--- src/rtl/core_alu_issue.sv ---
// Issue stage ahead of core_alu: decodes OP/OP-IMM/LUI/AUIPC and builds the ALU opcode and operands.
// It strobes the ALU, then hands the result to writeback. ALU_ISSUE_BYPASS_EN adds WB->EXEC overlap and forwarding.
module core_alu_issue #(
   parameter int XLEN          = 32,
   parameter int RST_PC_UNUSED = 0
) (
   input  logic        CLK,
   input  logic        RST,
   input  logic        ID_VALID,
   output logic        ID_READY,
   input  logic [31:0] ID_INSTR,
   input  logic [31:0] ID_PC,
   input  logic [31:0] RS1_DATA,
   input  logic [31:0] RS2_DATA,
   output logic        C_ALU,
   output logic [9:0]  OPCODE_ALU,
   output logic [31:0] ALU_I1,
   output logic [31:0] ALU_I2,
   input  logic [31:0] ALU_O,
   output logic        WB_VALID,
   input  logic        WB_READY,
   output logic [4:0]  WB_RD,
   output logic [31:0] WB_DATA,
   output logic        ILLEGAL
);

   // state  | meaning
   // S_IDLE | waiting for an instruction from decode
   // S_EXEC | ALU capture strobe asserted for this one cycle
   // S_WB   | result offered to the register file until WB_READY
   localparam logic [1:0] S_IDLE = 2'd0;
   localparam logic [1:0] S_EXEC = 2'd1;
   localparam logic [1:0] S_WB   = 2'd2;

   localparam logic [6:0] OPC_OP    = 7'b0110011;
   localparam logic [6:0] OPC_OPIMM = 7'b0010011;
   localparam logic [6:0] OPC_LUI   = 7'b0110111;
   localparam logic [6:0] OPC_AUIPC = 7'b0010111;
   localparam logic [6:0] F7_ALT    = 7'b0100000;
   localparam logic [9:0] ALU_CODE_SUM = 10'b0000000_000;

   if (XLEN != 32 || RST_PC_UNUSED != 0) begin : g_bad_param
      $error("core_alu_issue supports only XLEN=32 and RST_PC_UNUSED=0");
   end

   logic [1:0]  state;
   logic [6:0]  opc;
   logic [2:0]  f3;
   logic [6:0]  f7;
   logic [31:0] rs1_val;
   logic [31:0] rs2_val;
   logic        dec_legal;
   logic [9:0]  dec_op;
   logic [31:0] dec_i1;
   logic [31:0] dec_i2;
   logic        accept;

   assign opc = ID_INSTR[6:0];
   assign f3  = ID_INSTR[14:12];
   assign f7  = ID_INSTR[31:25];

   assign C_ALU    = (state == S_EXEC);
   assign WB_VALID = (state == S_WB);
   assign WB_DATA  = WB_VALID ? ALU_O : 32'd0;

`ifdef ALU_ISSUE_BYPASS_EN
   logic [4:0] rs1;
   logic [4:0] rs2;
   assign rs1 = ID_INSTR[19:15];
   assign rs2 = ID_INSTR[24:20];
   // Only an accept in S_WB can see a pending result, so forwarding is gated by WB_VALID.
   assign rs1_val  = (WB_VALID && rs1 != 5'd0 && rs1 == WB_RD) ? WB_DATA : RS1_DATA;
   assign rs2_val  = (WB_VALID && rs2 != 5'd0 && rs2 == WB_RD) ? WB_DATA : RS2_DATA;
   assign ID_READY = ~RST & ((state == S_IDLE) | ((state == S_WB) & WB_READY));
`else
   assign rs1_val  = RS1_DATA;
   assign rs2_val  = RS2_DATA;
   assign ID_READY = ~RST & (state == S_IDLE);
`endif

   assign accept = ID_VALID & ID_READY;

   always_comb begin
      dec_legal = 1'b0;
      dec_op    = ALU_CODE_SUM;
      dec_i1    = 32'd0;
      dec_i2    = 32'd0;
      case (opc)
         OPC_OP: begin
            dec_i1 = rs1_val;
            dec_i2 = rs2_val;
            dec_op = {f7, f3};
            // The ALU shifts by all of I2, so trim to the 5-bit shift amount.
            if (f3 == 3'b001 || f3 == 3'b101) dec_i2 = {27'd0, rs2_val[4:0]};
            if (f7 == 7'd0) dec_legal = 1'b1;
            else if (f7 == F7_ALT && (f3 == 3'b000 || f3 == 3'b101)) dec_legal = 1'b1;
         end
         OPC_OPIMM: begin
            dec_i1    = rs1_val;
            dec_i2    = {{20{ID_INSTR[31]}}, ID_INSTR[31:20]};
            dec_op    = {7'd0, f3};
            dec_legal = 1'b1;
            if (f3 == 3'b001) begin
               dec_i2    = {27'd0, ID_INSTR[24:20]};
               dec_legal = (f7 == 7'd0);
            end else if (f3 == 3'b101) begin
               dec_i2    = {27'd0, ID_INSTR[24:20]};
               dec_legal = (f7 == 7'd0) || (f7 == F7_ALT);
               if (f7 == F7_ALT) dec_op = {F7_ALT, f3};
            end
         end
         OPC_LUI: begin
            dec_legal = 1'b1;
            dec_i2    = {ID_INSTR[31:12], 12'd0};
         end
         OPC_AUIPC: begin
            dec_legal = 1'b1;
            dec_i1    = ID_PC;
            dec_i2    = {ID_INSTR[31:12], 12'd0};
         end
         default: ;
      endcase
   end

   always_ff @(posedge CLK or posedge RST) begin
      if (RST) begin
         state      <= S_IDLE;
         OPCODE_ALU <= 10'd0;
         ALU_I1     <= 32'd0;
         ALU_I2     <= 32'd0;
         WB_RD      <= 5'd0;
         ILLEGAL    <= 1'b0;
      end else begin
         ILLEGAL <= accept & ~dec_legal;
         if (accept && dec_legal) begin
            state      <= S_EXEC;
            OPCODE_ALU <= dec_op;
            ALU_I1     <= dec_i1;
            ALU_I2     <= dec_i2;
            WB_RD      <= ID_INSTR[11:7];
         end else begin
            case (state)
               S_EXEC:  state <= S_WB;
               S_WB:    if (WB_READY) state <= S_IDLE;
               default: state <= S_IDLE;
            endcase
         end
      end
   end

endmodule

--- config.mk ---
export PLATFORM = ihp-sg13g2
export DESIGN_NAME = core_alu_issue
export DESIGN_NICKNAME = d
export VERILOG_FILES = /design/src/rtl/core_alu_issue.sv
export SDC_FILE = /design/constraint.sdc
export NUM_CORES = 1
export LEC_CHECK = 0
export BUFFER_PORTS_ARGS = -buffer_cell sg13g2_buf_4
export CAP_MARGIN = 10
export CORE_MARGIN = 22
export CORE_UTILIZATION = 46
export DETAILED_ROUTE_END_ITERATION = 7
export GPL_TIMING_DRIVEN = 0
export PLACE_DENSITY = 0.9
export SLEW_MARGIN = 20
export SYNTH_ARGS = -nofsm -noshare
export SYNTH_HDL_FRONTEND = slang
export SYNTH_SLANG_ARGS = --single-unit
--- constraint.sdc ---
create_clock -name CLK -period 2.55 [get_ports CLK]
set_input_delay 0.51 -clock CLK [delete_from_list [all_inputs] [get_ports CLK]]
set_output_delay 0.51 -clock CLK [all_outputs]
set_load 0.1 [all_outputs]
==> Yosys cells after proc, flatten, opt, wreduce, memory -nomap -nowiden <==
Cells that the tools add are included.
Widths: inputs -> output; s select.
{ "op_classes": {"eq_ne": 10, "muxes": 18, "bitwise_logic": 5, "n_reduce_logical": 10} }
{ "ops": {"columns": ["cell", "n"], "rows": [
  ["$mux 32", 4],
  ["$pmux 32 s3", 1],
  ["$pmux 32 s2", 1],
  ["$mux 9", 3],
  ["$eq 7x6->1 const B", 3],
  ["$pmux 10 s2", 1],
  ["$eq 7x5->1 const B", 2],
  ["$logic_not 7->1", 1],
  ["$mux 1", 4],
  ["$mux 2", 2],
  ["$pmux 2 s2", 1],
  ["$reduce_or 2->1", 2],
  ["$and 1x1->1", 3],
  ["$eq 3x1->1 const B", 1],
  ["$eq 3x3->1 const B", 1],
  ["$logic_not 3->1", 1],
  ["$logic_or 1x1->1", 3],
  ["$ne 3x1->1 const B", 1],
  ["$pmux 1 s3", 1],
  ["$eq 2x1->1 const B", 1],
  ["$eq 2x2->1 const B", 1],
  ["$logic_and 1x1->1", 2],
  ["$logic_not 2->1", 1],
  ["$not 1->1", 2]
]} }
{ "word_totals": {"reg_bits": 82, "output_inout_bits": 115, "word_cells": 49} }

==> Depth between registers and ports, before layout <==
Gate-level depths: netlist of the first run.
{ "depth": {"depth_word": 8, "depth_mapped": 10, "depth_no_buf": 6} }

==> Worst setup path before layout of the first run <==
Ideal clock, no wire load.
{ "synth_path": {"path_kind": "input to register", "from": "input RST", "to": "register ALU_I1[0]", "setup_ns": 0.126, "arrival_time_ns": 2.357, "setup_slack_ns": 0.067, "stages": 9, "path_cell_list": "nor3_1 nand2_1 or2_1 a21o_1 buf_8 inv_8 buf_16 buf_16 mux2_1"} }
{ "synth_via": {"elab_chain_cells": 4} }
{ "synth_rtl": {"columns": ["element", "line_no", "source"], "rows": [
  ["start: declaration", "8", "input logic RST,"],
  ["$not 1->1", "78", "assign ID_READY = ~RST & (state == S_IDLE);"],
  ["$and 1x1->1", "78", null],
  ["$and 1x1->1", "81", "assign accept = ID_VALID & ID_READY;"],
  ["$logic_and 1x1->1", "135", "if (accept && dec_legal) begin"],
  ["end signal: assignment", "138", "ALU_I1 <= dec_i1;"],
  ["end: declaration", "17", "output logic [31:0] ALU_I1,"]
]} }
Every way passes these cells.
A chain may end at the register's enable or synchronous reset.

==> Worst setup path after layout of the first run <==
{ "layout_path": {"from": "input ID_INSTR[5]", "to": "register ALU_I1[16]"} }
{ "layout_via": {"elab_chain_cells": 4, "word_cells_on_any_way": 9} }
{ "layout_rtl": {"columns": ["element", "line_no", "source"], "rows": [
  ["start: declaration", "11", "input logic [31:0] ID_INSTR,"],
  ["$eq 7x5->1 or $eq 7x6->1 (tied branches)", "88", "case (opc)"],
  ["$reduce_or 2->1 (no line)", null, null],
  ["$pmux 1 s3", "88", null],
  ["$logic_and 1x1->1", "135", null]
]} }
Parallel ways exist; a longest one is shown, timed or not.

==> flow_summary_export.csv, run 1 <==
group,metric,value,unit
detailed_routing,first_iter_violations,214,
logic_synthesis,synth-simple-area-share,14.1,%
outcome,violations,"fanout limit",
detailed_routing,drc,0,
logic_synthesis,synth_common_cells,"dfrbpq_1 (82), and2_1 (77), mux2_1 (55)",
min_path,hold_class,"register to register",
logic_synthesis,ys.flop_type,"dfrbpq_1",
logic_synthesis,syn_avg_cell_area,19.2,µm²
clock_tree,path_clk_slew,0.03,ns
detailed_routing,vias_per_cell,5.59,
place,dp_slack,0.0216,ns
detailed_routing,wl_per_cell,34.6,µm
power,power_frac_seq,55.8,%
logic_synthesis,syn-cell-area,7790,µm²
detailed_routing,dr_wl_metal4,454,µm
grt,grt_pass1_vias,4496,
sta,min_period,2.18,ns
sta,fin_skew,0.00495,ns
grt,grt_max_degree,17,
logic_synthesis,synth_cell_types,26,
grt,antenna_found_initial,0,
sta,tightest_slew,0.468,ns
clock_tree,insertion_delay,0.33,ns
cells_and_area,diodes,0,
sta,report.final.slew_viol_count,0,
sta,tns,0,ns
cells_and_area,drive_gt1_share,41.9,%
sta,rsz0062_at_grt,"no",
logic_synthesis,syn_nets,570,
logic_synthesis,synth_xor_xnor_area_share,0,%
logic_synthesis,yosys_register_bits,82,
clock_tree,cts_setup_buffers,0,
grt,grt_usage,11.4,%
power,power_frac_clock,26.0,%
logic_synthesis,yosysSeqAreaShare,51.6,%
logic_synthesis,synth_cells,406,
critical_path,end_kind,"register",
sta,max_freq,0.460,GHz
sta,max_slew_margin,81.3,%
cells_and_area,final_area,12600,µm²
place,place_area,12100,µm²
sta,fin_ws,0.374,ns
grt,grt_pass1_wl,37500,µm
critical_path,crit_required,2.76,ns
place,gp_congestion,0.678,
sta,min_period_over_period,85.3,%
cells_and_area,register_area,4020,µm²
clock_tree,hold_buffers,0,
die,row_count,34,
detailed_routing,vias,4212,
detailed_routing,wl_metal2,12600,µm
logic_synthesis,synth_compound_area_share,13.2,%
clock_tree,h-tree-depth,4,
power,p_sw,736,µW
die,ios,279,
place,dpl.hpwl,22200,µm
min_path,hold_depth,1,
sta,setup_viol,0,
detailed_routing,wl,26100,µm
clock_tree,cts-root-buf,"buf_4",
die,start_util,46.8,%
place,portBuffers,277,
die,core_area,16700,µm²
cells_and_area,area_growth_syn_to_layout,61.4,%
clock_tree,cts_tree,"done",
clock_tree,cts_resized,0,
power,p_comb_share,18.1,%
clock_tree,cts.sinks,82,
clock_tree,numCtsBuffers,17,
cells_and_area,finish.net_count,906,
sta,fin_hold_ws,0.279,ns
power,p_int,2.52,mW
grt,overflow,0,
logic_synthesis,synth_area_leaders,"dfrbpq_1 (52%), mux2_1 (13%), and2_1 (9.0%), a21o_1 (5.7%), a22oi_1 (5.0%)",
power,power.leakage,396,nW
cells_and_area,utilization,75.4,%
outcome,status,"finished with violations",
logic_synthesis,yosysTopAreaCellShare,51.6,%
critical_path,arrival,2.39,ns
cells_and_area,multiInputGateArea,3120,µm²
flow_run,maxCapViolCount,0,
die,die-area,30300,µm²
logic_synthesis,yosysMostFrequentCell,"dfrbpq_1",
detailed_routing,metal3_length,13000,µm
die,tap_cells,0,
die,fp.dieW,174,µm
power,swShare,22.6,%
critical_path,crit_fanout,8,
critical_path,critPathLaunchType,"input pin",
sta,hold_viol_final,0,
power,power_density,259,nW/µm²
logic_synthesis,synth_warnings,1,
power,peakVddDrop,7690,µV
logic_synthesis,synth.area.mux_share,12.8,%
detailed_routing,dr.pass1.iters,4,
logic_synthesis,synth_top_area_cell,"dfrbpq_1",
clock_tree,clockBufferDepth,2,
critical_path,critPathKind,"input pin to register",
sta,drv_fanout,1,
die,die_h,174,µm
logic_synthesis,synth_comb_area_leader,"simple AND/OR/NAND/NOR gates",
detailed_routing,ant_nets,0,
cells_and_area,nFillCells,668,
critical_path,worstRegToRegCells,11,
cell type report:
class	instances	area share, %
clock inverters	14	0.606
plain buffers	30	3.91
flip-flops and latches	82	32.0
clock buffers	17	3.12
inverters	26	1.23
repair buffers	317	34.3
multi-input cells	268	24.9
worst max-delay path, cell delays in order:
cell      delay, ns
buf_8          0.05
buf_1          0.16
nand2b_1       0.09
o21ai_1        0.10
o21ai_1        0.12
a21o_1         0.16
buf_8          0.10
inv_8          0.03
buf_16         0.06
buf_1          0.37
buf_16         0.18
buf_1          0.24
mux2_1         0.22
layer usage:
layer / track usage, % / part of all wire [%]
Metal5: 0 / 0
Metal4: 0.119 / 1.7
Metal3: 19.9 / 50
Metal2: 26.5 / 48
power by group through the flow:
stage	Combinational [mW]	Sequential (mW)	Clock (mW)
finish	0.591	1.82	0.847
global route	0.613	1.82	0.909
CTS	0.590	1.82	0.857
detailed placement	0.586	1.83	0
global placement	0.567	1.84	0
floorplan	0.105	2.05	0
logic make-up after synthesis:
family,after synthesis
AOI/OAI and AO/OA,92
DFF,82
and+or+nand+nor,121
buffers and inverters,56
muxes,55
path summary, 6_finish.rpt:
path,startpoint,to,slack [ns]
setup reg to reg,state[0],ALU_I1[16],0.43
hold / removal,OPCODE_ALU[3],OPCODE_ALU[3],0.28
max in group asynchronous,RST,ALU_I2[21],1.10
hold reg to reg,OPCODE_ALU[3],OPCODE_ALU[3],0.28
min in group asynchronous,RST,OPCODE_ALU[0],0.53
setup / recovery,ID_INSTR[5],ALU_I1[16],0.37
sequential cells by signal, indices dropped and copies added (netlist names):
register,flops
ALU_I1,32
WB_RD,5
state,2
ILLEGAL,1
ALU_I2,32
OPCODE_ALU,10
metrics by stage:
stage / std cells / power (mW)
2_1_floorplan: 406 / 2.15
6_report: 754 / 3.25
5_1_grt: 754 / 3.34
3_3_place_gp: 683 / 2.41
3_5_place_dp: 722 / 2.42
4_1_cts: 753 / 3.26
cells in the final DEF, fill, tap and decap left out:
cell type and n:
nor3_2 3, dfrbpq_1 82, buf_1 54, and2_1 77
inv_8 1, or2_1 3, nor3_1 3, buf_16 5
nand2_1 11, nor2_1 12, nand2_2 1, nand2b_1 2
a21o_1 35, buf_2 6, a22oi_1 36, nand3b_1 1
nor2b_1 6, a21oi_1 18, buf_8 20, mux2_1 55
or4_1 1, buf_4 279, o21ai_1 2, nand2b_2 1
inv_1 39, a221oi_1 1
(Power assumes the default switching activity.)
==> run 2, diff against run 1 <==
CORE_UTILIZATION = 50   (was 46)
CTS_BUF_LIST = sg13g2_buf_4   (was default)
PLACE_DENSITY = 0.95   (was 0.9)
clock period = 2.6 ns   (was 2.55 ns; I/O delays follow)
==> run 2 against run 1 <==
The run still ends with fanout limit unresolved. Combinational power shrank 2%. Cell count shrank 0.13%. Power shrank 11%.
==> flow_summary_export.csv, run 2 (synthesis gave the netlist of run 1 again) <==
group,metric,value,unit
min_path,hold_start,"OPCODE_ALU[4]",
die,core_area,15000,µm²
critical_path,ff2ff_setup_slack,0.46,ns
critical_path,cp_slowest_stage_delay,0.38,ns
min_path,holdPathEnd,"OPCODE_ALU[4]",
critical_path,crit_required,2.77,ns
grt,grt_max_degree,17,
critical_path,crit_buf_inv,8,
place,gp_congestion,0.692,
detailed_routing,first_iter_violations,268,
detailed_routing,ant_nets,0,
power,power_frac_seq,61.1,%
sta,min_period,2.30,ns
clock_tree,clockBufferDepth,2,
sta,tightest_slew,0.483,ns
sta,min_period_over_period,88.3,%
power,p_int,2.24,mW
die,die-area,28500,µm²
clock_tree,cts-root-buf,"buf_4",
critical_path,worstPathCellList,"buf_4 -> nand3b_1 -> or2_1 -> buf_4 -> or2_1 -> a21o_1 -> buf_8 -> inv_8 -> buf_16 -> buf_1 -> buf_16 -> buf_1 -> mux2_1",
sta,max_slew_margin,80.8,%
critical_path,end_kind,"register",
die,die_h,169,µm
place,place_area,12100,µm²
grt,grt_pass1_wl,37300,µm
cells_and_area,final_cell_mix,"buf_4 (295), dfrbpq_1 (82), and2_1 (77), mux2_1 (55), buf_1 (53)",
power,p_sw,668,µW
sta,rsz0062_at_grt,"no",
clock_tree,cts_setup_buffers,0,
cells_and_area,diodes,0,
detailed_routing,vias,4188,
clock_tree,insertion_delay,0.29,ns
sta,hold_viol_final,0,
critical_path,critPathKind,"input pin to register",
grt,overflow,0,
detailed_routing,dr.pass1.iters,4,
critical_path,r2r_end,"ALU_I1[12]",
die,tap_cells,0,
critical_path,arrival,2.46,ns
power,p_comb_share,20.0,%
power,power_density,234,nW/µm²
cells_and_area,register_area,4020,µm²
clock_tree,numCtsBuffers,17,
clock_tree,hold_buffers,0,
min_path,hold_class,"register to register",
place,placed_cells,722,
power,peakVddDrop,6200,µV
critical_path,critPathLaunchType,"input pin",
critical_path,slowest_stage,"buf_1",
power,swShare,23.0,%
die,ios,279,
detailed_routing,wl,26100,µm
clock_tree,h-tree-depth,4,
sta,drv_fanout,1,
clock_tree,cts_resized,0,
cells_and_area,finish.net_count,905,
flow_run,maxCapViolCount,0,
cells_and_area,area_growth_syn_to_layout,59.4,%
critical_path,rr_startpoint,"state[0]",
cells_and_area,nFillCells,532,
sta,max_freq,0.435,GHz
cells_and_area,multiInputGateArea,3120,µm²
clock_tree,cts.sinks,82,
detailed_routing,wl_per_cell,34.7,µm
critical_path,crit_fanout,8,
grt,grt_usage,12.2,%
cells_and_area,drive_gt1_share,42.0,%
cells_and_area,reg_top3,"ALU_I1: 32 flops, ALU_I2: 32 flops, OPCODE_ALU: 10 flops",
cells_and_area,final_area,12400,µm²
die,fp.dieW,169,µm
place,dpl.hpwl,22800,µm
sta,fin_skew,0.00432,ns
sta,report.final.slew_viol_count,0,
outcome,status,"finished with violations",
outcome,violations,"fanout limit",
power,power.leakage,302,nW
clock_tree,path_clk_slew,0.05,ns
die,row_count,32,
place,portBuffers,277,
die,start_util,51.8,%
power,power_frac_clock,18.9,%
critical_path,crit_family,"buffers and inverters",
min_path,hold_depth,1,
critical_path,worstRegToRegCells,11,
sta,setup_viol,0,
grt,antenna_found_initial,0,
cells_and_area,final_common_cell,"buf_4",
grt,grt_pass1_vias,4566,
clock_tree,cts_tree,"done",
detailed_routing,vias_per_cell,5.56,
cells_and_area,utilization,82.6,%
cells_and_area,instances_no_fill,753,
detailed_routing,drc,0,
[run 2: cell types whose count changed in the layout (fill, tap and decap cells not counted)]
| cell | previous run | this run |
|---|---|---|
| buf_8 | 20 | 4 |
| buf_1 | 54 | 53 |
| buf_4 | 279 | 295 |
[run 2: power groups by stage]
stage / clock network (mW) / logic [mW] / registers (mW)
3_5_place_dp: 0 / 0.577 / 1.80
5_1_grt: 0.609 / 0.601 / 1.78
2_1_floorplan: 0 / 0.103 / 2.01
6_report: 0.550 / 0.581 / 1.78
3_3_place_gp: 0 / 0.556 / 1.80
4_1_cts: 0.560 / 0.580 / 1.78
[run 2: per-layer routing]
metal | global-route usage [%] | vias to the layer above | wire length (µm)
Metal1 | - | 2132 | -
Metal2 | 27.7 | 1928 | 12200
Metal3 | 21.3 | 126 | 13100
Metal4 | 0.255 | 2 | 892
Metal5 | 0 | - | 32
[run 2: how the worst max path moves through the flow]
stage           startpoint    endpoint  slack [ns]  depth (start not counted)
2_1_floorplan          RST   ALU_I1[0]        0.11                          9
3_3_place_gp           RST   ALU_I1[1]       -0.10                          2
3_5_place_dp   ID_INSTR[3]  ALU_I1[12]        0.02                         13
4_1_cts        ID_INSTR[3]  ALU_I1[12]        0.33                         13
5_1_grt        ID_INSTR[5]  ALU_I1[12]        0.27                         13
6_report       ID_INSTR[3]  ALU_I1[12]        0.30                         13
[run 2: cell type report]
class / count / area share [%]
Inverter: 26 / 1.24
Sequential cell: 82 / 32.4
Clock buffer: 17 / 1.99
Timing Repair Buffer: 316 / 34.7
Multi-Input combinational cell: 268 / 25.2
Buffer: 30 / 3.96
Clock inverter: 14 / 0.614
[run 2: stage by stage]
stage / power (mW) / setup slack, ns / hold WS [ns] / TNS [ns]
after floorplan: 2.11 / 0.107 / 0.451 / 0
final: 2.91 / 0.303 / 0.282 / 0
after CTS: 2.92 / 0.331 / 0.282 / 0
after global placement: 2.36 / -0.101 / 0.268 / -7.18
after global routing: 2.99 / 0.275 / 0.295 / 0
after detailed placement: 2.38 / 0.0222 / 0.270 / 0
